--- src/rtl/uart_tx_arbiter.sv ---
// Round-robin arbiter feeding one UART transmitter from N_REQ byte requesters.
// Optional UART_TX_ARBITER_LOCK_EN adds i_req_lock to keep multi-byte messages contiguous.
module uart_tx_arbiter #(
   parameter int unsigned N_REQ         = 4,
   parameter int unsigned START_TIMEOUT = 64,
   localparam int unsigned IW           = $clog2(N_REQ)
) (
   input  logic               i_clk,
   input  logic               i_rst_n,
   input  logic [N_REQ-1:0]   i_req_valid,
   input  logic [N_REQ*8-1:0] i_req_data,
`ifdef UART_TX_ARBITER_LOCK_EN
   input  logic [N_REQ-1:0]   i_req_lock,
`endif
   output logic [N_REQ-1:0]   o_req_ready,
   output logic               o_tx_data_valid,
   output logic [7:0]         o_tx_data,
   input  logic               i_tx_busy,
   output logic [IW-1:0]      o_grant_id,
   output logic               o_arb_busy,
   output logic               o_start_err
);

   typedef enum logic [1:0] {StIdle, StIssue, StWaitStart, StWaitDone} state_e;

   state_e             r_state;
   state_e             w_state_nxt;
   logic [IW-1:0]      r_last;
   logic [7:0]         r_cnt;
   logic [N_REQ-1:0]   r_req_ready;
   logic               r_tx_valid;
   logic [7:0]         r_tx_data;
   logic [IW-1:0]      r_grant_id;
   logic               r_arb_busy;
   logic               r_start_err;
`ifdef UART_TX_ARBITER_LOCK_EN
   logic               r_lock_ok;
`endif

   logic [IW-1:0]      w_win;
   logic [IW-1:0]      w_sel;
   logic               w_found;
   logic               w_issue;
   logic               w_timeout;
   logic [7:0]         w_cnt_inc;
   logic [N_REQ-1:0]   w_onehot;

   // First valid requester searching upward from last+1 with wrap-around
   always_comb begin
      w_win   = r_last;
      w_sel   = '0;
      w_found = 1'b0;
      for (int unsigned i = 1; i <= N_REQ; i++) begin
         w_sel = IW'((32'(r_last) + i) % N_REQ);
         if (!w_found && i_req_valid[w_sel]) begin
            w_found = 1'b1;
            w_win   = w_sel;
         end
      end
`ifdef UART_TX_ARBITER_LOCK_EN
      if (r_lock_ok && i_req_lock[r_last] && i_req_valid[r_last]) begin
         w_found = 1'b1;
         w_win   = r_last;
      end
`endif
   end

   assign w_cnt_inc = (r_cnt == 8'hFF) ? r_cnt : r_cnt + 8'd1;
   assign w_onehot  = {{(N_REQ-1){1'b0}}, 1'b1} << w_win;

   always_comb begin
      w_state_nxt = r_state;
      w_issue     = 1'b0;
      w_timeout   = 1'b0;
      unique case (r_state)
         StIdle: begin
            if (w_found && !i_tx_busy) begin
               w_issue     = 1'b1;
               w_state_nxt = StIssue;
            end
         end
         StIssue: w_state_nxt = StWaitStart;
         StWaitStart: begin
            if (i_tx_busy) begin
               w_state_nxt = StWaitDone;
            end else if (w_cnt_inc == 8'(START_TIMEOUT)) begin
               w_timeout   = 1'b1;
               w_state_nxt = StIdle;
            end
         end
         StWaitDone: begin
            if (!i_tx_busy) w_state_nxt = StIdle;
         end
         default: w_state_nxt = StIdle;
      endcase
   end

   always_ff @(posedge i_clk or negedge i_rst_n) begin
      if (!i_rst_n) begin
         r_state     <= StIdle;
         r_last      <= IW'(N_REQ - 1);
         r_cnt       <= 8'h00;
         r_req_ready <= '0;
         r_tx_valid  <= 1'b0;
         r_tx_data   <= 8'h00;
         r_grant_id  <= '0;
         r_arb_busy  <= 1'b0;
         r_start_err <= 1'b0;
      end else begin
         r_state     <= w_state_nxt;
         r_tx_valid  <= w_issue;
         r_req_ready <= w_issue ? w_onehot : '0;
         r_start_err <= w_timeout;
         r_arb_busy  <= (w_state_nxt != StIdle);
         if (w_issue) begin
            r_tx_data  <= i_req_data[{w_win, 3'b000} +: 8];
            r_grant_id <= w_win;
            r_last     <= w_win;
         end
         if (r_state == StIssue) begin
            r_cnt <= 8'h00;
         end else if (r_state == StWaitStart && !i_tx_busy) begin
            r_cnt <= w_cnt_inc;
         end
      end
   end

`ifdef UART_TX_ARBITER_LOCK_EN
   // Lock priority only applies after a frame that actually completed
   always_ff @(posedge i_clk or negedge i_rst_n) begin
      if (!i_rst_n) begin
         r_lock_ok <= 1'b0;
      end else if (r_state == StWaitDone && w_state_nxt == StIdle) begin
         r_lock_ok <= 1'b1;
      end else if (w_timeout) begin
         r_lock_ok <= 1'b0;
      end
   end
`endif

   assign o_req_ready     = r_req_ready;
   assign o_tx_data_valid = r_tx_valid;
   assign o_tx_data       = r_tx_data;
   assign o_grant_id      = r_grant_id;
   assign o_arb_busy      = r_arb_busy;
   assign o_start_err     = r_start_err;

endmodule

--- config.mk ---
export PLATFORM = asap7
export DESIGN_NAME = uart_tx_arbiter
export DESIGN_NICKNAME = d
export VERILOG_FILES = /design/src/rtl/uart_tx_arbiter.sv
export SDC_FILE = /design/constraint.sdc
export NUM_CORES = 1
export LEC_CHECK = 0
export BUFFER_PORTS_ARGS = -buffer_cell BUFx2_ASAP7_75t_R
export CAP_MARGIN = 40
export CORE_UTILIZATION = 54
export CORNER = WC
export DETAILED_ROUTE_END_ITERATION = 6
export PLACE_DENSITY_LB_ADDON = 0.2
export SKIP_CTS_REPAIR_TIMING = 1
export SYNTH_ARGS = -nofsm -noshare
export SYNTH_HDL_FRONTEND = slang
export SYNTH_SLANG_ARGS = --single-unit
--- constraint.sdc ---
# times in ps, capacitances in fF
create_clock -name i_clk -period 475 [get_ports i_clk]
set_input_delay 95 -clock i_clk [delete_from_list [all_inputs] [get_ports i_clk]]
set_output_delay 95 -clock i_clk [all_outputs]
set_load 0.5 [all_outputs]
Word level (Yosys, flattened, before mapping)
Index checks and enable logic that the tools add are counted.
{"block": "totals", "register_bits": 29, "in_bits": 39, "output_inout_bits": 17, "word_cells": 67}
{"block": "op_classes", "n_addsub": 5, "order_cmp": 4, "n_eq_ne": 5, "n_shift": 2, "muxes": 30, "n_reduce_logical": 12}
{"cell": "$shiftx A32 B6 Y8", "n": 1}
{"cell": "$mux W8", "n": 3}
{"cell": "$mux W2", "n": 8}
{"cell": "$mux W1", "n": 13}
{"cell": "$lt A2 B3 Y1 const B", "n": 4}
{"cell": "$add A8 B1 Y8 const B", "n": 1}
{"cell": "$bmux W1 S2", "n": 4}
{"cell": "$eq A8 B7 Y1 const B", "n": 1}
{"cell": "$eq A8 B8 Y1 const B", "n": 1}
{"cell": "$pmux W2 S4", "n": 1}
{"cell": "$logic_and A1 B1 Y1", "n": 5}
{"cell": "$add A2 B1 Y2 const B", "n": 2}
{"cell": "$add A2 B2 Y2 const B", "n": 2}
{"cell": "$eq A2 B2 Y1 const B", "n": 2}
{"cell": "$logic_not A1 Y1", "n": 4}
{"cell": "$mux W4", "n": 1}
{"cell": "$reduce_bool A2 Y1", "n": 2}
{"cell": "$shl A1 B2 Y4 const A", "n": 1}
{"cell": "$eq A2 B1 Y1 const B", "n": 1}
{"cell": "$logic_not A2 Y1", "n": 1}

Depth between registers and ports, before layout
Gate-level depths: netlist (run 1).
{"block": "depth", "depth_word": 17, "depth_mapped": 7}

Worst setup path after synthesis (run 1)
No wires, ideal clock.
{"block": "synth_path", "path_type": "reg-to-reg", "startpoint": "reg r_last[0]", "endpoint": "reg r_tx_data[0], in the netlist o_tx_data[0]", "setup_time_ps": 34.1, "arrival_time_ps": 389.3, "t_required_ps": 440.9, "slack_ps": 51.6, "stages_incl_launch_ff": 7, "n_path_buf": 1, "synth_period_minus_slack_ps": 423.4, "cell_sequence": "DFFASRHQNx1 INVx1 OAI22x1 OAI21x1 BUFx2 AND4x1 OR4x1"}
{"block": "synth_via", "elab_chain_cells": 16}
{"item": "start, declared", "line": "28", "source": "logic [IW-1:0] r_last;"}
{"item": "start signal, assigned", "line": "101", "source": "r_last <= IW'(N_REQ - 1);"}
{"item": "start signal, assigned", "line": "118", "source": "r_last <= w_win;"}
{"item": "parallel branches: the longest is 16 deep, another holds $add A2 B1 Y2"}
{"item": "end signal, assigned", "line": "116", "source": "r_tx_data <= i_req_data[{w_win, 3'b000} +: 8];"}
{"item": "end, declared", "line": "32", "source": "logic [7:0] r_tx_data;"}
Parallel ways; which one is timed is not known. The select of a mux whose other input is x is not followed.
A chain may end at the register's enable or synchronous reset.

Final worst setup path (run 1)
{"block": "layout_path", "startpoint": "reg r_last[1]", "endpoint": "reg r_tx_data[0], in the netlist o_tx_data[0]"}
The elaborated chain is that of the path after synthesis.

==> reports/metrics.yaml, run 1 <==
timing:
  finalSetupTns_ps: 0
  slew_headroom: 0.380
  period_share: 0.890
  drv_slew: 0
  fin_crit_ps: 423
  setup_viol: 0
  worst_pin_slew_ps: 199
  fmax_mhz: 2370
  finClkSkew_ps: 7.45
  rsz0062_at_grt: "no"
  hold_violations: 0
floorplan:
  start_util: 0.558
  die_w_um: 9.19
  die_y_um: 9.19
  fp-row-count: 26
  die_area_um2: 84.4
  core_area_um2: 50.0
  ios: 56
drt:
  drt_iter0_drc: 75
  dr.pass1.iters: 2
  detail-route-antenna-nets: 0
  wl_per_cell_um: 1.57
  avgViaCountPerCell: 6.61
  drc: 0
  wl_um: 550
  via_count: 2314
cts:
  clk_latency_ps: 75
  cts_max_level: 2
  root_buffer: "BUFx2"
  cts.sinks: 29
  clkSlewWorstSetupHoldPaths_ps: 45
  clockBufferDepth: 2
  cts_tree: "done"
  cts_buffers: 5
placed_design:
  dpl.hpwl_um: 426
  io_buffer_count: 55
  globalplace.congestion: 0.553
synthesis:
  synth.distinct_cells: 23
  postSynthCellCount: 214
  syn_area_um2: 27.9
  avgSynthCellArea_um2: 0.130
  synth_seq_cells: 29
  ys_seq_area_frac: 0.394
  yosysWarnings: 1
critical_path:
  worstPathRequired_ps: 521
  slowest_stage: "DFFASRHQNx1"
  crit_fanout: 10
  startpoint_type: "flip-flop"
  critical_path_arrival_ps: 469
  crit_buf_inv: 0
  worstSetupPathType: "reg -> reg"
  worstSetupEndpointType: "flip-flop"
  critPathTopFamily: "compound AO/OA/AOI/OAI gates"
  max_stage_delay_ps: 137
  crit_path_cell_trace: "OA211x2 -> OAI21x1 -> AND4x1 -> OR4x1"
cells_and_area:
  fillCellCount: 308
  num_antenna_cells: 0
  nets: 337
  multi_input_area_um2: 14.7
  drive_gt1_frac: 0.403
  seqCellArea_um2: 11.0
  synthToLayoutAreaGrowth_pct: 24.4
global_routing:
  grt_max_degree: 35
  grt-ovfl-total: 0
  top_usage_layer: "M2"
  grt_pass1_vias: 2108
  grt_first_pass_wirelength_um: 891
  m3_usage: 0.136
  use_m2: 0.193
  m4_usage: 0.0292
  grtUsageTotal: 0.0806
flow_run:
  drv_cap: 0
run_status:
  run_status: "finished, final reports clean"
pwr:
  cellPowerDensity_nw_per_um2: 7600
  p_leak_nw: 348
  finalPower_w: 0.000264
  max-vdd-ir-drop_mv: 2.16
hold_path:
  hold_class: "in -> async"
-- path summary, 6_finish.rpt --
| kind | start | end | slack (ps) | cells after the start |
|---|---|---|---|---|
| setup / recovery | r_last[1] | o_tx_data[0] | 52 | 4 |
| hold / removal | i_rst_n | o_tx_data[6] | 48 | 1 |
| setup reg to reg | r_last[1] | o_tx_data[0] | 52 | 4 |
| hold reg to reg | o_grant_id[1] | o_grant_id[1] | 85 | 1 |
| max in group asynchronous | i_rst_n | r_last[0] | 331 | 1 |
| min in group i_clk | i_tx_busy | r_state[0] | 51 | 2 |
-- logic make-up (layout without fill, tap and decap cells) --
group,count (synthesis),in the layout,share of synthesized area
buf+inv,39,95,0.0784
other cells,1,29,0.00157
flops,29,29,0.394
simple gates,91,91,0.301
compound gates,54,54,0.225
-- placed cells by master (no fill, tap or decap), drive strengths merged, types with 8 or more instances in the layout --
| cell type | synthesis | routed |
|---|---|---|
| AND3 | 11 | 11 |
| OR4 | 13 | 13 |
| AO221 | 8 | 8 |
| OA21 | 13 | 13 |
| AND4 | 18 | 18 |
| BUF | 11 | 66 |
| DFFASRHQN | 29 | 29 |
| OA211 | 12 | 12 |
| INV | 28 | 29 |
| NOR2 | 12 | 12 |
| AND2 | 21 | 21 |
| TIEHI | 1 | 29 |
-- cell type report --
type,instances,area share
Multi-Input combinational cell,145,0.423
Sequential cell,29,0.317
Timing Repair Buffer,60,0.126
Tap cell,52,0.0437
Tie cell,29,0.0365
Inverter,28,0.0353
Clock buffer,6,0.0164
Clock inverter,1,0.00210
-- sequential cells by signal, summed over array words and instances, names as in the netlist --
register / count
o_req_ready: 4
o_arb_busy: 1
r_last: 2
r_cnt: 8
r_state: 2
o_grant_id: 2
o_tx_data: 8
o_tx_data_valid: 1
o_start_err: 1
-- report_power, final --
| part | leakage, nW | switching (W) | internal, W |
|---|---|---|---|
| registers | 63.1 | 0.0000164 | 0.0000753 |
| logic | 275 | 0.0000678 | 0.0000690 |
| clock network | 10.0 | 0.0000191 | 0.0000160 |
| total | 348 | 0.000103 | 0.000160 |
-- synthesized netlist by cell type --
master / instances / share of area
AND2x2: 21 / 0.066
AND3x1: 11 / 0.034
AND4x1: 18 / 0.066
AO21x1: 7 / 0.022
AO221x1: 8 / 0.042
AO22x1: 1 / 0.0047
AOI21x1: 5 / 0.021
AOI221x1: 1 / 0.0073
BUFx2: 8 / 0.021
BUFx3: 1 / 0.0031
BUFx6f: 2 / 0.010
DFFASRHQNx1: 29 / 0.39
INVx1: 28 / 0.044
NAND2x1: 6 / 0.019
NOR2x1: 12 / 0.038
OA211x2: 12 / 0.050
OA21x2: 13 / 0.048
OAI21x1: 6 / 0.025
OAI22x1: 1 / 0.0052
OR2x2: 7 / 0.022
OR3x1: 3 / 0.0094
OR4x1: 13 / 0.048
TIEHIx1: 1 / 0.0016
-- metrics by stage --
| stage | worst slack [ps] | hold slack [ps] | utilization | std cells | area (µm²) |
|---|---|---|---|---|---|
| detailed placement | 51.3 | 86.2 | 0.681 | 343 | 34.1 |
| finish | 52.3 | 48.1 | 0.694 | 350 | 34.7 |
| global placement | 56.3 | 85.7 | 0.681 | 343 | 34.1 |
| global route | 41.3 | 44.5 | 0.694 | 350 | 34.7 |
| floorplan | 51.6 | 52.2 | - | 242 | 29.1 |
| CTS | 52.3 | 48.4 | 0.694 | 350 | 34.7 |
-- layer usage --
layer	vias up	routed length [µm]	share of wire
M1	901	-	-
M6	0	0	0
M3	146	240	0.44
M7	-	0	0
M5	0	37	0.067
M4	34	58	0.11
M2	1233	213	0.39
No activity file was read; power rests on OpenSTA's default activity.
==> run 2: changes to the inputs <==
--- a/config.mk
+++ b/config.mk
@@ -5,11 +5,11 @@
 export SDC_FILE = /design/constraint.sdc
 export NUM_CORES = 1
 export LEC_CHECK = 0
-export BUFFER_PORTS_ARGS = -buffer_cell BUFx2_ASAP7_75t_R
 export CAP_MARGIN = 40
-export CORE_UTILIZATION = 54
+export CORE_UTILIZATION = 63
 export CORNER = WC
 export DETAILED_ROUTE_END_ITERATION = 6
+export DONT_BUFFER_PORTS = 1
 export PLACE_DENSITY_LB_ADDON = 0.2
 export SKIP_CTS_REPAIR_TIMING = 1
 export SYNTH_ARGS = -nofsm -noshare
==> reports/metrics.yaml, run 2 (synthesized netlist as in run 1, its figures left out) <==
global_routing:
  grt_max_degree: 35  # unchanged
  grt_pass1_vias: 1852  # was 2,108
  grtUsageTotal: 0.0873  # was 0.0806
  grt_first_pass_wirelength_um: 837  # was 891 µm
  grt-ovfl-total: 0  # unchanged
floorplan:
  ios: 56  # unchanged
  die_y_um: 8.66  # was 9.19 µm
  die_w_um: 8.66  # was 9.19 µm
  die_area_um2: 74.9  # was 84.4 µm²
  start_util: 0.654  # was 0.558
  fp-row-count: 24  # was 26
  core_area_um2: 42.7  # was 50.0 µm²
timing:
  slew_headroom: 0.367  # was 0.380
  setup_viol: 0  # unchanged
  fin_crit_ps: 436  # was 423 ps
  fmax_mhz: 2290  # was 2370 MHz
  finClkSkew_ps: 8.05  # was 7.45 ps
  finalSetupTns_ps: 0  # unchanged
  drv_slew: 0  # unchanged
  hold_violations: 0  # unchanged
  rsz0062_at_grt: "no"  # unchanged
  period_share: 0.918  # was 0.890
  worst_pin_slew_ps: 202  # was 199 ps
cts:
  cts_tree: "done"  # unchanged
  clkSlewWorstSetupHoldPaths_ps: 46  # was 45 ps
  cts.sinks: 29  # unchanged
  cts_buffers: 5  # unchanged
  clockBufferDepth: 2  # unchanged
  root_buffer: "BUFx2"  # unchanged
  cts_max_level: 2  # unchanged
  clk_latency_ps: 75  # about the same
drt:
  detail-route-antenna-nets: 0  # unchanged
  via_count: 2057  # was 2,314
  drc: 0  # unchanged
  wl_per_cell_um: 1.82  # was 1.57 µm
  m3_length_um: 226  # was 240 µm
  dr.pass1.iters: 4  # was 2
  dr_wl_m4_um: 71  # was 58 µm
  wl_m2_um: 187  # was 213 µm
  wl_um: 531  # was 550 µm
  avgViaCountPerCell: 7.04  # was 6.61
  drt_iter0_drc: 67  # was 75
critical_path:
  worstSetupEndpointType: "flip-flop"  # unchanged
  worst-r2r-cell-count: 4  # unchanged
  slowest_stage: "DFFASRHQNx1"  # unchanged
  crit_path_cell_trace: "AOI221x1 -> OAI21x1 -> AND4x1 -> OR4x1"  # was OA211x2 -> OAI21x1 -> AND4x1 -> OR4x1
  critical_path_arrival_ps: 482  # was 469 ps
  startpoint_type: "flip-flop"  # unchanged
  worstPathRequired_ps: 521  # about the same
  crit_fanout: 10  # unchanged
  max_stage_delay_ps: 130  # was 137 ps
  worstSetupPathType: "reg -> reg"  # unchanged
cells_and_area:
  num_antenna_cells: 0  # unchanged
  drive_gt1_frac: 0.270  # was 0.403
  mostFrequentLayoutCells: "DFFASRHQNx1, TIEHIx1, INVx1"  # was BUFx2, DFFASRHQNx1, TIEHIx1
  synthToLayoutAreaGrowth_pct: 9.82  # was 24.4%
  nets: 282  # was 337
hold_path:
  holdPathStages: 1
  hold_class: "in -> reg"  # was in -> async
pwr:
  max-vdd-ir-drop_mv: 2.28  # was 2.16 mV
  finalPower_w: 0.000247  # was 0.000264 W
  p_leak_nw: 288  # was 348 nW
  cellPowerDensity_nw_per_um2: 8060  # was 7600 nW/µm²
placed_design:
  globalplace.congestion: 0.540  # was 0.553
  dpl.hpwl_um: 400  # was 426 µm
  io_buffer_count: 0  # was 55
run_status:
  run_status: "finished, final reports clean"  # unchanged
flow_run:
  drv_cap: 0  # unchanged
-- run 2: cell count changes in the layout (fill, tap and decap cells not counted) --
cell    before  now
BUFx8        0    1
BUFx10       1    0
INVx4        0    1
BUFx2       64    9
-- run 2: final cells by class --
cell class	count	area (µm²)
Multi-Input combinational cell	145	14.7
Fill cell	246	12.0
Sequential cell	29	11.0
Tap cell	48	1.40
Tie cell	29	1.27
Inverter	28	1.22
Clock buffer	6	0.539
Timing Repair Buffer	5	0.379
Clock inverter	2	0.160
-- run 2: per-layer routing --
layer  GRT usage  vias up
M1             -      792
M2         0.192     1087
M3         0.147      135
M4        0.0474       41
M5        0.0490        2
M6             0        0
M7             0        -
-- run 2: worst paths after layout --
check / from / endpoint / slack, ps
setup reg to reg: r_last[1] / o_tx_data[0] / 39
max in group asynchronous: i_rst_n / r_last[0] / 341
hold / removal: i_tx_busy / r_state[0] / 18
min in group asynchronous: i_rst_n / r_cnt[4] / 43
setup / recovery: r_last[1] / o_tx_data[0] / 39
hold reg to reg: o_grant_id[1] / o_grant_id[1] / 88
-- run 2: power by group --
group / total [W] / internal [W] / switching (W)
combinational: 0.000119 / 0.0000561 / 0.0000630
sequential: 0.0000922 / 0.0000753 / 0.0000169
clock: 0.0000355 / 0.0000155 / 0.0000201
total: 0.000247 / 0.000147 / 0.000100
-- run 2: critical path: cells and delay by family (launching register included) --
| kind | cells | cell delay (ps) |
|---|---|---|
| AO/OA/AOI/OAI | 2 | 182 |
| AND/OR/NAND/NOR | 2 | 92 |
| flip-flops | 1 | 130 |
-- run 2: metrics by stage --
step                      hold slack (ps)  cell area (µm²)  instances  utilization  setup slack [ps]
after global routing                 9.73             30.6        292        0.718              19.8
after global placement               54.8             29.9        283        0.700              65.9
after CTS                           -39.6             30.6        291        0.716              40.0
after detailed placement             54.4             29.9        283        0.700              56.1
after floorplan                      52.2             29.1        242            -              51.6
final                                18.1             30.6        292        0.718              39.0
==> run 3: changes to the inputs <==
--- a/config.mk
+++ b/config.mk
@@ -6,7 +6,7 @@
 export NUM_CORES = 1
 export LEC_CHECK = 0
 export CAP_MARGIN = 40
-export CORE_UTILIZATION = 63
+export CORE_UTILIZATION = 67
 export CORNER = WC
 export DETAILED_ROUTE_END_ITERATION = 6
 export DONT_BUFFER_PORTS = 1
==> constraint.sdc (replaced) <==
# times in ps, capacitances in fF
create_clock -name i_clk -period 530 [get_ports i_clk]
set_input_delay 106 -clock i_clk [delete_from_list [all_inputs] [get_ports i_clk]]
set_output_delay 106 -clock i_clk [all_outputs]
set_load 0.5 [all_outputs]
==> reports/metrics.yaml, run 3 (synthesized netlist as in run 1, its figures left out) <==
run_status:
  run_status: "finished, final reports clean"  # unchanged
cts:
  cts_tree: "done"  # unchanged
  cts.sinks: 29  # unchanged
  clk_latency_ps: 73  # was 75 ps
  root_buffer: "BUFx2"  # unchanged
  cts_buffers: 5  # unchanged
  clockBufferDepth: 2  # unchanged
  cts_max_level: 2  # unchanged
  clkSlewWorstSetupHoldPaths_ps: 46  # about the same
cells_and_area:
  drive_gt1_frac: 0.261  # was 0.270
  final_util: 0.765  # was 0.718
  final_cells: 287  # was 292
  multi_input_area_um2: 14.7  # unchanged
  synthToLayoutAreaGrowth_pct: 9.35  # was 9.82%
  mostFrequentLayoutCells: "DFFASRHQNx1, TIEHIx1, INVx1"  # unchanged
  fillCellCount: 209  # was 246
  seqCellArea_um2: 11.0  # unchanged
  nets: 279  # was 282
  num_antenna_cells: 0  # unchanged
  design_area_um2: 30.5  # was 30.6 µm²
global_routing:
  grt_max_degree: 35  # unchanged
  m4_usage: 0.0426  # was 0.0474
  use_m2: 0.194  # was 0.192
  m3_usage: 0.189  # was 0.147
  grt_first_pass_wirelength_um: 853  # was 837 µm
  grtUsageTotal: 0.0943  # was 0.0873
  grt_pass1_vias: 1958  # was 1,852
  top_usage_layer: "M2"  # unchanged
  grt-ovfl-total: 0  # unchanged
floorplan:
  ios: 56  # unchanged
  die_w_um: 8.45  # was 8.66 µm
  fp-row-count: 23  # was 24
  start_util: 0.699  # was 0.654
  die_y_um: 8.45  # was 8.66 µm
  die_area_um2: 71.5  # was 74.9 µm²
  core_area_um2: 39.9  # was 42.7 µm²
placed_design:
  placed_cells: 278  # was 283
  dpl.hpwl_um: 424  # was 400 µm
  placed_area_um2: 29.6  # was 29.9 µm²
  globalplace.congestion: 0.564  # was 0.540
  io_buffer_count: 0  # unchanged
timing:
  finalSetupTns_ps: 0  # unchanged
  fmax_mhz: 2110  # was 2290 MHz
  slew_headroom: 0.377  # was 0.367
  setup_viol: 0  # unchanged
  hold_violations: 0  # unchanged
  finClkSkew_ps: 8.16  # was 8.05 ps
  rsz0062_at_grt: "no"  # unchanged
  worst_pin_slew_ps: 199  # was 202 ps
  period_share: 0.896  # was 0.918
  fin_crit_ps: 475  # was 436 ps
  drv_slew: 0  # unchanged
drt:
  wl_um: 532  # was 531 µm
  dr.pass1.iters: 4  # unchanged
  m3_length_um: 248  # was 226 µm
  wl_m2_um: 167  # was 187 µm
  detail-route-antenna-nets: 0  # unchanged
  via_count: 2088  # was 2,057
  drt_iter0_drc: 63  # was 67
  dr_wl_m4_um: 75  # was 71 µm
  avgViaCountPerCell: 7.28  # was 7.04
  drc: 0  # unchanged
  wl_per_cell_um: 1.85  # was 1.82 µm
critical_path:
  startpoint_type: "flip-flop"  # unchanged
  r2r_slack_ps: 55  # was 39 ps
  r2r-start: "r_last[1]"  # unchanged
  critical_path_arrival_ps: 520  # was 482 ps
  worstSetupEndpointType: "flip-flop"  # unchanged
  worstSetupPathType: "reg -> reg"  # unchanged
  worstPathRequired_ps: 575  # was 521 ps
  reg2reg_to: "o_tx_data[2]"  # was o_tx_data[0]
  worst-r2r-cell-count: 4  # unchanged
  crit_fanout: 14  # was 10
hold_path:
  holdPathStages: 1  # unchanged
  hold_end: "r_state[0]"  # unchanged
  hold_class: "in -> reg"  # unchanged
  min_from: "i_tx_busy"  # unchanged
pwr:
  cellPowerDensity_nw_per_um2: 7350  # was 8060 nW/µm²
  max-vdd-ir-drop_mv: 2.74  # was 2.28 mV
  p_leak_nw: 289  # was 288 nW
flow_run:
  drv_cap: 0  # unchanged
[run 3: cell types whose count changed in the layout (fill, tap and decap cells not counted)]
| cell | change |
|---|---|
| INVx4 | -1 |
| INVx3 | -1 |
| BUFx2 | -3 |
| INVx5 | +1 |
| BUFx10 | +1 |
[run 3: area by class of cell]
cell class                 count  area share
inverter                      28      0.0401
tie                           29      0.0416
sequential                    29       0.360
clock inverter                 1     0.00334
tap                           46      0.0440
timing repair buffer           2     0.00526
multi-input combinational    145       0.481
clock buffer                   7      0.0244
[run 3: through the flow]
step	hold WS [ps]	setup WS, ps	power, W
global placement	65.9	76.1	0.000183
floorplan	63.2	107	0.000181
detailed placement	65.7	61.1	0.000187
CTS	-24.6	58.8	0.000223
finish	32.2	55.3	0.000224
global route	26.9	29.4	0.000233
[run 3: worst max-delay path by stage]
stage	startpoint	to	slack (ps)	cells after the start
6_report	r_last[1]	o_tx_data[2]	55	4
5_1_grt	r_last[1]	o_tx_data[6]	29	4
3_3_place_gp	r_last[1]	r_last[1]	76	5
2_1_floorplan	r_last[0]	o_tx_data[0]	107	6
4_1_cts	r_last[1]	o_tx_data[3]	59	4
3_5_place_dp	r_last[1]	r_last[1]	61	5
[run 3: critical path, cell delays in order (launching register included)]
cell,delay [ps]
DFFASRHQNx1,157
AOI221x1,111
OAI21x1,90
AND4x1,62
OR4x1,26
[run 3: metal layers]
layer,share of wire,up-vias
M7,0,-
M6,0,0
M5,0.075,0
M4,0.14,31
M3,0.47,164
M2,0.31,1107
M1,-,786
[run 3: power breakdown]
group          internal (W)  switching (W)
clock             0.0000196      0.0000178
combinational     0.0000486      0.0000541
sequential        0.0000675      0.0000164
